==> src/rtl/branch_ctrl.sv <==
// rtl/branch_ctrl.sv - branch resolution FSM with operand-wait timeout, target generation and counters
// Resolves ID-stage branches, stalls on late operands, flags illegal or delay-slot cases.
module branch_ctrl #(
   parameter int MAX_WAIT = 4
) (
   input  logic        clk,
   input  logic        reset,
   input  logic        id_valid,
   input  logic [2:0]  br_op,
   input  logic        opnd_ready,
   input  logic [1:0]  cmp_result,
   input  logic [31:0] pc_id,
   input  logic [15:0] imm16,
   output logic        stall,
   output logic        redirect,
   output logic [31:0] redirect_pc,
   output logic [15:0] branch_cnt,
   output logic [15:0] taken_cnt,
   output logic        err
);

   typedef enum logic [1:0] {IDLE = 2'd0, WAIT = 2'd1, DONE = 2'd2} state_t;

   localparam int WCW = $clog2(MAX_WAIT + 1);
   localparam logic [WCW-1:0] WMAX = WCW'(MAX_WAIT);

   state_t          state, state_nxt;
   logic [WCW-1:0]  wait_cnt, wait_cnt_nxt;
   logic [31:0]     lat_pc;
   logic [15:0]     lat_imm;
   logic [2:0]      lat_op;
   logic [15:0]     branch_q, taken_q, branch_nxt, taken_nxt;
   logic            req, resolve, timeout, latch, use_lat, err_set;
   logic            taken_raw, illegal, taken, err_nxt;
   logic [2:0]      op_sel;
   logic [31:0]     pc_sel, target;
   logic [15:0]     imm_sel;

   assign req         = id_valid && (br_op != 3'b000);
   assign branch_cnt  = branch_q;
   assign taken_cnt   = taken_q;

   always_comb begin
      state_nxt    = state;
      wait_cnt_nxt = wait_cnt;
      resolve      = 1'b0;
      timeout      = 1'b0;
      latch        = 1'b0;
      use_lat      = 1'b0;
      err_set      = 1'b0;
      stall        = 1'b0;
      case (state)
         IDLE: begin
            if (req) begin
               if (opnd_ready) begin
                  resolve   = 1'b1;
                  state_nxt = DONE;
               end else begin
                  stall        = 1'b1;
                  latch        = 1'b1;
                  wait_cnt_nxt = WCW'(1);
                  state_nxt    = WAIT;
               end
            end
         end
         WAIT: begin
            use_lat = 1'b1;
            if (opnd_ready) begin
               resolve      = 1'b1;
               wait_cnt_nxt = '0;
               state_nxt    = DONE;
            end else if (wait_cnt < WMAX) begin
               stall        = 1'b1;
               wait_cnt_nxt = wait_cnt + 1'b1;
            end else begin
               timeout      = 1'b1;
               resolve      = 1'b1;
               wait_cnt_nxt = '0;
               state_nxt    = DONE;
            end
         end
         DONE: begin
            // A request here sits in the delay slot: flag it and drop it.
            err_set   = req;
            state_nxt = IDLE;
         end
         default: state_nxt = IDLE;
      endcase
      if (!reset) stall = 1'b0;
   end

   assign op_sel  = use_lat ? lat_op  : br_op;
   assign pc_sel  = use_lat ? lat_pc  : pc_id;
   assign imm_sel = use_lat ? lat_imm : imm16;
   assign target  = pc_sel + 32'd4 + {{14{imm_sel[15]}}, imm_sel, 2'b00};

   always_comb begin
      case (op_sel)
         3'b001:  taken_raw = (cmp_result == 2'b01);
         3'b010:  taken_raw = (cmp_result != 2'b01);
         3'b011:  taken_raw = (cmp_result == 2'b10);
         3'b100:  taken_raw = (cmp_result != 2'b10);
         3'b101:  taken_raw = (cmp_result == 2'b00);
         3'b110:  taken_raw = (cmp_result != 2'b00);
         default: taken_raw = 1'b0;
      endcase
   end

   assign illegal = (op_sel == 3'b111) || (cmp_result == 2'b11);
   assign taken   = resolve && taken_raw && !illegal && !timeout;
   assign err_nxt = err || err_set || (resolve && (timeout || illegal));

   // Counters are rewritten every cycle so they always track their next-value logic.
   always_comb begin
      branch_nxt = branch_q;
      taken_nxt  = taken_q;
      if (resolve && branch_q != 16'hFFFF) branch_nxt = branch_q + 16'd1;
      if (taken && taken_q != 16'hFFFF)    taken_nxt  = taken_q + 16'd1;
   end

   always_ff @(posedge clk) begin
      if (!reset) begin
         state       <= IDLE;
         wait_cnt    <= '0;
         redirect    <= 1'b0;
         redirect_pc <= '0;
         branch_q    <= '0;
         taken_q     <= '0;
         err         <= 1'b0;
         lat_pc      <= '0;
         lat_imm     <= '0;
         lat_op      <= '0;
      end else begin
         state    <= state_nxt;
         wait_cnt <= wait_cnt_nxt;
         redirect <= taken;
         branch_q <= branch_nxt;
         taken_q  <= taken_nxt;
         err      <= err_nxt;
         if (resolve) redirect_pc <= target;
         if (latch) begin
            lat_pc  <= pc_id;
            lat_imm <= imm16;
            lat_op  <= br_op;
         end
      end
   end

endmodule

==> config.mk <==
export PLATFORM = asap7
export DESIGN_NAME = branch_ctrl
export DESIGN_NICKNAME = d
export VERILOG_FILES = /design/src/rtl/branch_ctrl.sv
export SDC_FILE = /design/constraint.sdc
export NUM_CORES = 1
export LEC_CHECK = 0
export ABC_AREA = 1
export BUFFER_PORTS_ARGS = -buffer_cell BUFx4_ASAP7_75t_R
export CAP_MARGIN = 25
export CELL_PAD_IN_SITES_DETAIL_PLACEMENT = 1
export CELL_PAD_IN_SITES_GLOBAL_PLACEMENT = 1
export CORE_MARGIN = 1
export CORE_UTILIZATION = 50
export CORNER = WC
export DETAILED_ROUTE_END_ITERATION = 7
export PLACE_DENSITY = 0.9
export SYNTH_ARGS = -nofsm -noshare
export SYNTH_HDL_FRONTEND = slang
export SYNTH_SLANG_ARGS = --single-unit
==> constraint.sdc <==
# times in ps, capacitances in fF
create_clock -name clk -period 1115 [get_ports clk]
set_clock_uncertainty 20 [all_clocks]
set_input_delay 167.25 -clock clk [delete_from_list [all_inputs] [get_ports clk]]
set_output_delay 167.25 -clock clk [all_outputs]
set_load 2 [all_outputs]
==> results_dict.tcl, run 1 <==
set metrics [dict create \
    outcome "completed" \
    clock-root-buffer "BUFx4" \
    ant_nets 0 \
    hold_viol 0 \
    gr-total-overflow 0 \
    min_period_over_period_pct 88.9 \
    critPathTopFamily "buffers and inverters" \
    critPathCaptureType "primary output" \
    wl_per_cell_um 2.15 \
    dp_slack_ps 202 \
    ys_seq_elements 122 \
    grt_pass1_wl_um 5230 \
    fin_cells 1516 \
    cts_buffers 17 \
    synth.top_cell.area_share_pct 24.5 \
    fin_ws_ps 124 \
    total_leakage_power_nw 2070 \
    synth_top_cells_by_count "INVx1 (214), OAI21x1 (142), NAND2x1 (133), DFFHQNx1 (122), OA21x2 (117)" \
    setup_viol 0 \
    die_h_um 19.0 \
    holdCritPathClass "register to register" \
    drt_wl_total_um 3250 \
    cts_resized 0 \
    cts_sinks 122 \
    avgSynthCellArea_um2 0.113 \
    cpMaxStageDelayCell "DFFHQNx3" \
    synth_seq_area_share_pct 24.5 \
    maxSlewViolCount 0 \
    start_kind "register" \
    coreArea_um2 284 \
    ys.flop_type "DFFHQNx1" \
    place_congestion 0.605 \
    relSlewSlack_pct 20.9 \
    min_period_ps 991 \
    clk_pin_slew_worst_paths_ps 23 \
    yosys_warnings 1 \
    cts_setup_buffers 0 \
    vias 10713 \
    antennaDiodeCount 0 \
    crit_chain "BUFx2 -> AND3x1 -> AND3x1 -> BUFx2 -> OA21x2 -> BUFx4" \
    numPortBuffers 123 \
    async_flop_share_pct 0 \
    rsz0062_at_grt "no" \
    worstSetupPathType "register to primary output" \
    synth_top_area_cell "DFFHQNx1" \
    cts-hold-fix-buffers 0 \
    ir_drop_mv 1.24 \
    synth_xor_area_share_pct 7.63 \
    drv_cap 0 \
    p_per_area_mw_per_mm2 2380 \
    n_fill_cell 2117 \
    die_area_um2 362 \
    cts.path.max_buffers 2 \
    yosys.area_share.adder_pct 0.141 \
    crit_buf_inv 3 \
    synth_cells 1282 \
    firstDrtPassIters 4 \
    ys_types 31 \
    fmax_mhz 1010 \
    syn_to_final_growth_pct 13.3 \
    avgViaCountPerCell 7.07 \
    crit_required_ps 928 \
    grt_max_degree 54 \
    tns_ps 0 \
    cts_tree "built" \
    dr.first_iter.drc_count 204 \
    holdWs_ps 61.2 \
    synth-compound-area-share_pct 33.3 \
    num-nets-final 1437 \
    synth_area_um2 145 \
    fp.dieW_um 19.0 \
    max_stage_delay_ps 165 \
    synth_nets 1340 \
    h-tree-depth 4 \
    dp_cells 1482 \
    grt_pass1_vias 10383 \
    rows 62 \
    insertion_delay_ps 128 \
    crit_arrival_ps 804 \
    initial_core_util_pct 51.1 \
    grt.total_usage_pct 11.2 \
    drive_gt1_share_pct 31.6 \
    tightest_slew_ps 253 \
    yosysMostFrequentCell "INVx1" \
    synth.top_cells.by_area "DFFHQNx1 (25%), OAI21x1 (11%), AOI21x1 (9.3%)" \
    synth_comb_area_leader "compound AO/OA/AOI/OAI gates" \
    hpwl_um 2520 \
    synth_simple_gate_area_share_pct 24.2 \
    power_uw 391 \
    cp_max_fo 38 \
    drc 0 \
    io_pins 124 \
]
[registers in the layout, summed over array words and instances, names as in the netlist, 2 cells and up]
register / flops
lat_pc: 32
wait_cnt: 3
branch_cnt: 16
lat_op: 3
lat_imm: 16
taken_cnt: 16
state: 2
redirect_pc: 32
[path summary, 6_finish.rpt]
path | from | end | slack (ps) | cells after the start
setup / recovery | state[0] | stall | 124 | 6
hold / removal | lat_pc[10] | lat_pc[10] | 61 | 1
setup reg to reg | state[0] | redirect_pc[31] | 177 | 18
hold reg to reg | lat_pc[10] | lat_pc[10] | 61 | 1
[power by group]
part / internal [mW] / leakage [nW] / switching [mW]
sequential: 0.112 / 326 / 0.00412
combinational: 0.0603 / 1630 / 0.0825
clock: 0.0795 / 123 / 0.0504
[layout make-up]
| class | instances | area, um^2 | area share, % |
|---|---|---|---|
| Clock buffer | 22 | 5.00 | 3.04 |
| Sequential cell | 122 | 35.6 | 21.7 |
| Timing Repair Buffer | 135 | 13.7 | 8.33 |
| Tap cell | 124 | 3.62 | 2.20 |
| Multi-Input combinational cell | 881 | 94.6 | 57.5 |
| Clock inverter | 10 | 1.88 | 1.14 |
| Inverter | 222 | 9.97 | 6.07 |
[layer usage]
layer | share of wire [%] | up-vias | wire length [um] | global-route usage (%)
M1 | - | 4275 | - | -
M2 | 41 | 5874 | 1330 | 26.5
M3 | 49 | 475 | 1580 | 22.4
M4 | 7.9 | 89 | 257 | 2.71
M5 | 2.6 | 0 | 85 | 2.54
M6 | 0 | 0 | 0 | 0
M7 | 0 | - | 0 | 0
[through the flow]
step                      utilization (%)  cell area (um^2)
after floorplan                         -               145
after global placement               55.4               157
after detailed placement             55.4               157
after CTS                            57.8               164
after global routing                 57.9               164
final                                57.9               164
[placed cells by master (no fill, tap or decap), types with 4 or more instances in the layout]
| cell | netlist | final |
|---|---|---|
| AND2x2 | 40 | 40 |
| AND3x1 | 18 | 18 |
| AO21x1 | 56 | 56 |
| AOI21x1 | 115 | 115 |
| BUFx10 | 0 | 17 |
| BUFx2 | 45 | 8 |
| BUFx4 | 0 | 124 |
| DFFHQNx1 | 122 | 121 |
| INVx1 | 214 | 212 |
| INVx2 | 7 | 7 |
| INVx3 | 0 | 4 |
| NAND2x1 | 133 | 133 |
| NAND2x2 | 8 | 8 |
| NAND3x1 | 20 | 20 |
| NOR2x1 | 116 | 116 |
| NOR2x2 | 7 | 7 |
| NOR3x1 | 5 | 5 |
| OA211x2 | 6 | 6 |
| OA21x2 | 117 | 117 |
| OAI21x1 | 142 | 142 |
| OR2x2 | 15 | 15 |
| OR3x1 | 7 | 7 |
| XNOR2x2 | 7 | 7 |
| XOR2x2 | 62 | 62 |
[logic make-up (layout without fill, tap and decap cells)]
family	Yosys count	count (layout)
adders and majority gates	1	1
DFF	122	122
and+or+nand+nor	370	370
xor gates and xnor gates	69	69
buffers and inverters	279	389
AOI/OAI and AO/OA	441	441
Power figures use the tool's default switching activity.
==> run 2: changes to the inputs <==
CORE_ASPECT_RATIO = 0.75   (was not set)
==> run 2 against run 1 <==
  * Die area is 0.19% higher
  * Hold slack improved by 0.45 ps
  * Global-route usage rose by 0.23 points
  * Count of clock-buffer cells in the layout up 5
  * Sequential power barely moved
  * Wire length rose by 3.4%
  * Register-to-register slack improved by 33 ps
  * Core utilization down 0.52 points
  * Highest routed layer unchanged
  * Critical path depth grew 10
==> results_dict.tcl, run 2 (same netlist as run 1, synthesis figures left out) <==
set metrics [dict create \
    outcome "completed" \
    power_uw 410 \
    maxSlewViolCount 0 \
    ant_nets 0 \
    critPathTopFamily "simple AND/OR/NAND/NOR gates" \
    fp.dieW_um 21.7 \
    hpwl_um 2610 \
    cts_tree "built" \
    num-nets-final 1437 \
    numPortBuffers 123 \
    coreArea_um2 286 \
    crit_top_cell "NAND2x1" \
    internal_power_uw 272 \
    grt_pass1_wl_um 5350 \
    gr-total-overflow 0 \
    die_h_um 16.7 \
    worstSetupPathType "register to register" \
    holdCritPathClass "register to register" \
    relSlewSlack_pct 25.8 \
    rsz0062_at_grt "no" \
    wl_per_cell_um 2.24 \
    drc 0 \
    drt_wl_total_um 3360 \
    mostFrequentLayoutCells "INVx1 (212), OAI21x1 (142), NAND2x1 (133)" \
    clock-root-buffer "BUFx4" \
    finalInstanceArea_um2 164 \
    antennaDiodeCount 0 \
    rr_worst_depth 16 \
    critPathCaptureType "register" \
    rr_startpoint "state[1]" \
    rows 54 \
    ir_drop_mv 1.19 \
    dr_wl_m4_um 296 \
    cts.path.max_buffers 2 \
    crit_start "state[1]" \
    cts_setup_buffers 0 \
    switching_share_pct 33.1 \
    tns_ps 0 \
    crit_path_end "redirect_pc[29]" \
    die_area_um2 363 \
    power.switching_uw 136 \
    drive_gt1_share_pct 31.6 \
    io_pins 124 \
    worst-path-stages 16 \
    cts_buffers 17 \
    fin_ws_ps 210 \
    cts_resized 0 \
    start_kind "register" \
    initial_core_util_pct 50.7 \
    h-tree-depth 4 \
    firstDrtPassIters 4 \
    seq_power_share_pct 28.4 \
    total_leakage_power_nw 2100 \
    grt.total_usage_pct 11.4 \
    crit_arrival_ps 989 \
    clockPowerShare_pct 36.1 \
    cts_sinks 122 \
    tightest_slew_ps 237 \
    dp_cells 1466 \
    fmax_mhz 1110 \
    vias 10800 \
    min_period_ps 905 \
    max_stage_delay_ps 163 \
    placed_area_um2 157 \
    hold_viol 0 \
    cts-hold-fix-buffers 0 \
    avgViaCountPerCell 7.20 \
    routed-wl-m3_um 1560 \
    dp_slack_ps 218 \
    fin_cells 1500 \
    cp_max_fo 20 \
    crit_buf_inv 3 \
    setup_viol 0 \
    rrSetupSlack_ps 210 \
    r2r-end "redirect_pc[29]" \
    drv_cap 0 \
    crit_chain "INVx2 -> NOR2x1 -> NAND2x1 -> NAND2x1 -> NOR2x1 -> NAND2x1 -> OAI21x1 -> INVx1 -> NOR2x2 -> NAND2x2 -> NOR2x1 -> NAND2x1 -> INVx1 -> NAND2x1 -> NAND3x1 -> AOI21x1" \
    cpMaxStageDelayCell "DFFHQNx1" \
    dr.first_iter.drc_count 184 \
    layout_commonest_cell "INVx1" \
    reg_top3 "lat_pc x32, redirect_pc x32" \
    p_comb_share_pct 35.4 \
    clk_pin_slew_worst_paths_ps 23 \
    syn_to_final_growth_pct 13.1 \
    min_period_over_period_pct 81.1 \
    drt-m2-wl_um 1410 \
    place_congestion 0.582 \
    grt_pass1_vias 10323 \
    p_per_area_mw_per_mm2 2500 \
    grt_max_degree 54 \
    insertion_delay_ps 128 \
    crit_required_ps 1200 \
]
==> run 2: final cells by class <==
type	instances	area, um^2
Clock buffer	27	6.49
Tap cell	108	3.15
Multi-Input combinational cell	881	94.6
Clock inverter	5	0.525
Fill cell	2157	122
Sequential cell	122	35.6
Inverter	222	9.97
Timing Repair Buffer	135	13.7
==> run 2: metal layers <==
layer,up-vias,GRT usage (%),share of wire [%]
M4,112,3.00,8.8
M1,4275,-,-
M2,5890,28.1,42
M7,-,0,0
M3,523,21.6,46
M5,0,2.70,2.8
M6,0,0,0
==> run 2: through the flow <==
| stage | hold WS (ps) | util, % |
|---|---|---|
| after floorplan | 59.1 | - |
| after global placement | 60.8 | 54.8 |
| after detailed placement | 61.6 | 54.8 |
| after CTS | 61.9 | 57.3 |
| after global routing | 60.8 | 57.4 |
| final | 61.7 | 57.4 |
==> run 2: power groups by stage <==
stage,clock network [mW],registers [mW],logic [mW]
floorplan,0,0.119,0.122
global placement,0,0.120,0.142
detailed placement,0,0.120,0.144
CTS,0.148,0.117,0.145
global route,0.153,0.117,0.152
finish,0.148,0.117,0.145
==> run 2: how the worst min path moves through the flow <==
stage          startpoint         end  slack [ps]  depth (start not counted)
2_1_floorplan  lat_imm[6]  lat_imm[6]          59                          1
3_3_place_gp    lat_pc[8]   lat_pc[8]          61                          1
3_5_place_dp    lat_pc[8]   lat_pc[8]          62                          1
4_1_cts         lat_pc[8]   lat_pc[8]          62                          1
5_1_grt          imm16[4]  lat_imm[4]          61                          2
6_report        lat_pc[8]   lat_pc[8]          62                          1
==> run 2: worst reg2reg max path, stage by stage, from the launching register on <==
cell	delay, ps
DFFHQNx1	163
INVx2	123
NOR2x1	130
NAND2x1	36
NAND2x1	61
NOR2x1	41
NAND2x1	33
OAI21x1	26
INVx1	33
NOR2x2	36
NAND2x2	32
NOR2x1	32
NAND2x1	34
INVx1	22
NAND2x1	24
NAND3x1	22
AOI21x1	18
==> run 3: changes to the inputs <==
CORE_UTILIZATION = 42   (was 50)
PLACE_DENSITY = 0.81   (was 0.9)
clock period = 755 ps   (was 1115 ps; I/O delays follow)
==> run 3 against run 2 <==
  * Clock power up 66%
  * Sequential power up 47%
  * Count of clock-buffer cells in the layout unchanged
  * Power up 54%
  * Final area up 1.8%
  * Final cell count up 1.7%
  * Via count down 0.56%
  * Non-clock buffer count up 16
  * Core utilization down 8.4 points
  * Critical path type unchanged
  * Sequential share of layout area down 0.37 points
==> results_dict.tcl, run 3 (same netlist as run 1, synthesis figures left out) <==
set metrics [dict create \
    outcome "completed" \
    fin_cells 1526 \
    cpMaxStageDelayCell "DFFHQNx1" \
    initial_core_util_pct 42.6 \
    critPathCaptureType "register" \
    die_h_um 18.1 \
    rr_worst_depth 13 \
    crit_top_cell "XOR2x2" \
    avgViaCountPerCell 7.04 \
    total_leakage_power_nw 2160 \
    layout_commonest_cell "INVx1" \
    gr-total-overflow 0 \
    die_area_um2 424 \
    rr_startpoint "state[1]" \
    h-tree-depth 4 \
    clock-root-buffer "BUFx8" \
    placed_area_um2 159 \
    cts_tree "built" \
    io_pins 124 \
    drive_gt1_share_pct 32.4 \
    crit_required_ps 823 \
    holdCritPathClass "input pin to register" \
    min_period_over_period_pct 97.4 \
    drt_wl_total_um 3300 \
    p_per_area_mw_per_mm2 3790 \
    ir_drop_mv 2.44 \
    cts-hold-fix-buffers 0 \
    max_stage_delay_ps 119 \
    clk_pin_slew_worst_paths_ps 19 \
    hpwl_um 2690 \
    reg_top3 "lat_pc x32, redirect_pc x32" \
    crit_buf_inv 3 \
    crit_start "state[1]" \
    num-nets-final 1453 \
    cts_sinks 122 \
    tns_ps 0 \
    finalInstanceArea_um2 167 \
    rsz0062_at_grt "no" \
    grt_max_degree 40 \
    relSlewSlack_pct 31.3 \
    numPortBuffers 123 \
    grt.total_usage_pct 9.79 \
    cp_max_fo 22 \
    start_kind "register" \
    place_congestion 0.591 \
    critPathTopFamily "XOR/XNOR gates" \
    rrSetupSlack_ps 20 \
    power.switching_uw 205 \
    maxSlewViolCount 0 \
    drc 0 \
    antennaDiodeCount 0 \
    seq_power_share_pct 27.2 \
    hold_viol 0 \
    fp.dieW_um 23.5 \
    grt_pass1_wl_um 5310 \
    holdPathStages 2 \
    worst-path-stages 13 \
    fmax_mhz 1360 \
    grt_pass1_vias 10357 \
    holdCritStartpoint "pc_id[17]" \
    switching_share_pct 32.4 \
    dp_cells 1494 \
    cts.path.max_buffers 2 \
    coreArea_um2 341 \
    insertion_delay_ps 115 \
    cts_buffers 17 \
    crit_arrival_ps 804 \
    worstSetupPathType "register to register" \
    clockPowerShare_pct 38.7 \
    rows 59 \
    tightest_slew_ps 220 \
    crit_chain "INVx2 -> BUFx5 -> OAI21x1 -> OAI21x1 -> XOR2x2 -> XOR2x2 -> NAND2x1 -> NOR2x1 -> NAND2x1 -> INVx1 -> AOI21x1 -> XOR2x2 -> OA21x2" \
    drv_cap 0 \
    wl_per_cell_um 2.16 \
    dr.first_iter.drc_count 177 \
    internal_power_uw 425 \
    ant_nets 0 \
    mostFrequentLayoutCells "INVx1 (212), OAI21x1 (142), NAND2x1 (133)" \
    firstDrtPassIters 2 \
    syn_to_final_growth_pct 15.1 \
    vias 10740 \
    p_comb_share_pct 34.1 \
    setup_viol 0 \
    min_period_ps 735 \
]
==> run 3: cell count changes in the layout (fill, tap and decap cells not counted), sizes merged <==
cell | previous run | this run
BUF | 162 | 178
==> run 3: repair_timing <==
| item | CTS | global route |
|---|---|---|
| endpoints found under the setup margin | 0 | 2 |
| gates resized for setup | 0 | 2 |
| setup buffers | 0 | 0 |
| endpoints found under the hold margin | 0 | 0 |
==> run 3: final timing paths <==
| check | to |
|---|---|
| worst max-delay path | redirect_pc[18] |
| worst min-delay path | lat_pc[17] |
| worst max register to register | redirect_pc[18] |
| worst min register to register | lat_pc[8] |
==> run 3: metal layers <==
layer | up-vias | wire length, um | global-route usage, %
M1 | 4307 | - | -
M2 | 5897 | 1420 | 24.2
M3 | 414 | 1490 | 18.2
M4 | 118 | 260 | 3.06
M5 | 4 | 122 | 2.46
M6 | 0 | 0 | 0
M7 | - | 0 | 0
==> run 3: through the flow <==
stage,utilization (%),setup slack (ps),total power [mW],hold WS (ps)
2_1_floorplan,-,120,0.355,59.1
3_3_place_gp,46.6,33.8,0.390,60.8
3_5_place_dp,46.6,27.7,0.392,62.9
4_1_cts,49.0,23.9,0.635,26.1
5_1_grt,49.0,1.52,0.653,22.6
6_report,49.0,19.7,0.632,29.2
==> run 3: power groups by stage <==
stage               registers (mW)  logic [mW]  clock network [mW]
floorplan                    0.175       0.179                   0
global placement             0.176       0.214                   0
detailed placement           0.176       0.216                   0
CTS                          0.172       0.217               0.247
global route                 0.172       0.227               0.253
finish                       0.172       0.216               0.245
==> run 3: layout make-up <==
type,count,area (um^2)
Fill cell,2380,174
Multi-Input combinational cell,881,94.6
Sequential cell,122,35.6
Timing Repair Buffer,151,15.3
Inverter,222,9.97
Clock buffer,27,7.52
Tap cell,118,3.44
Clock inverter,5,0.437
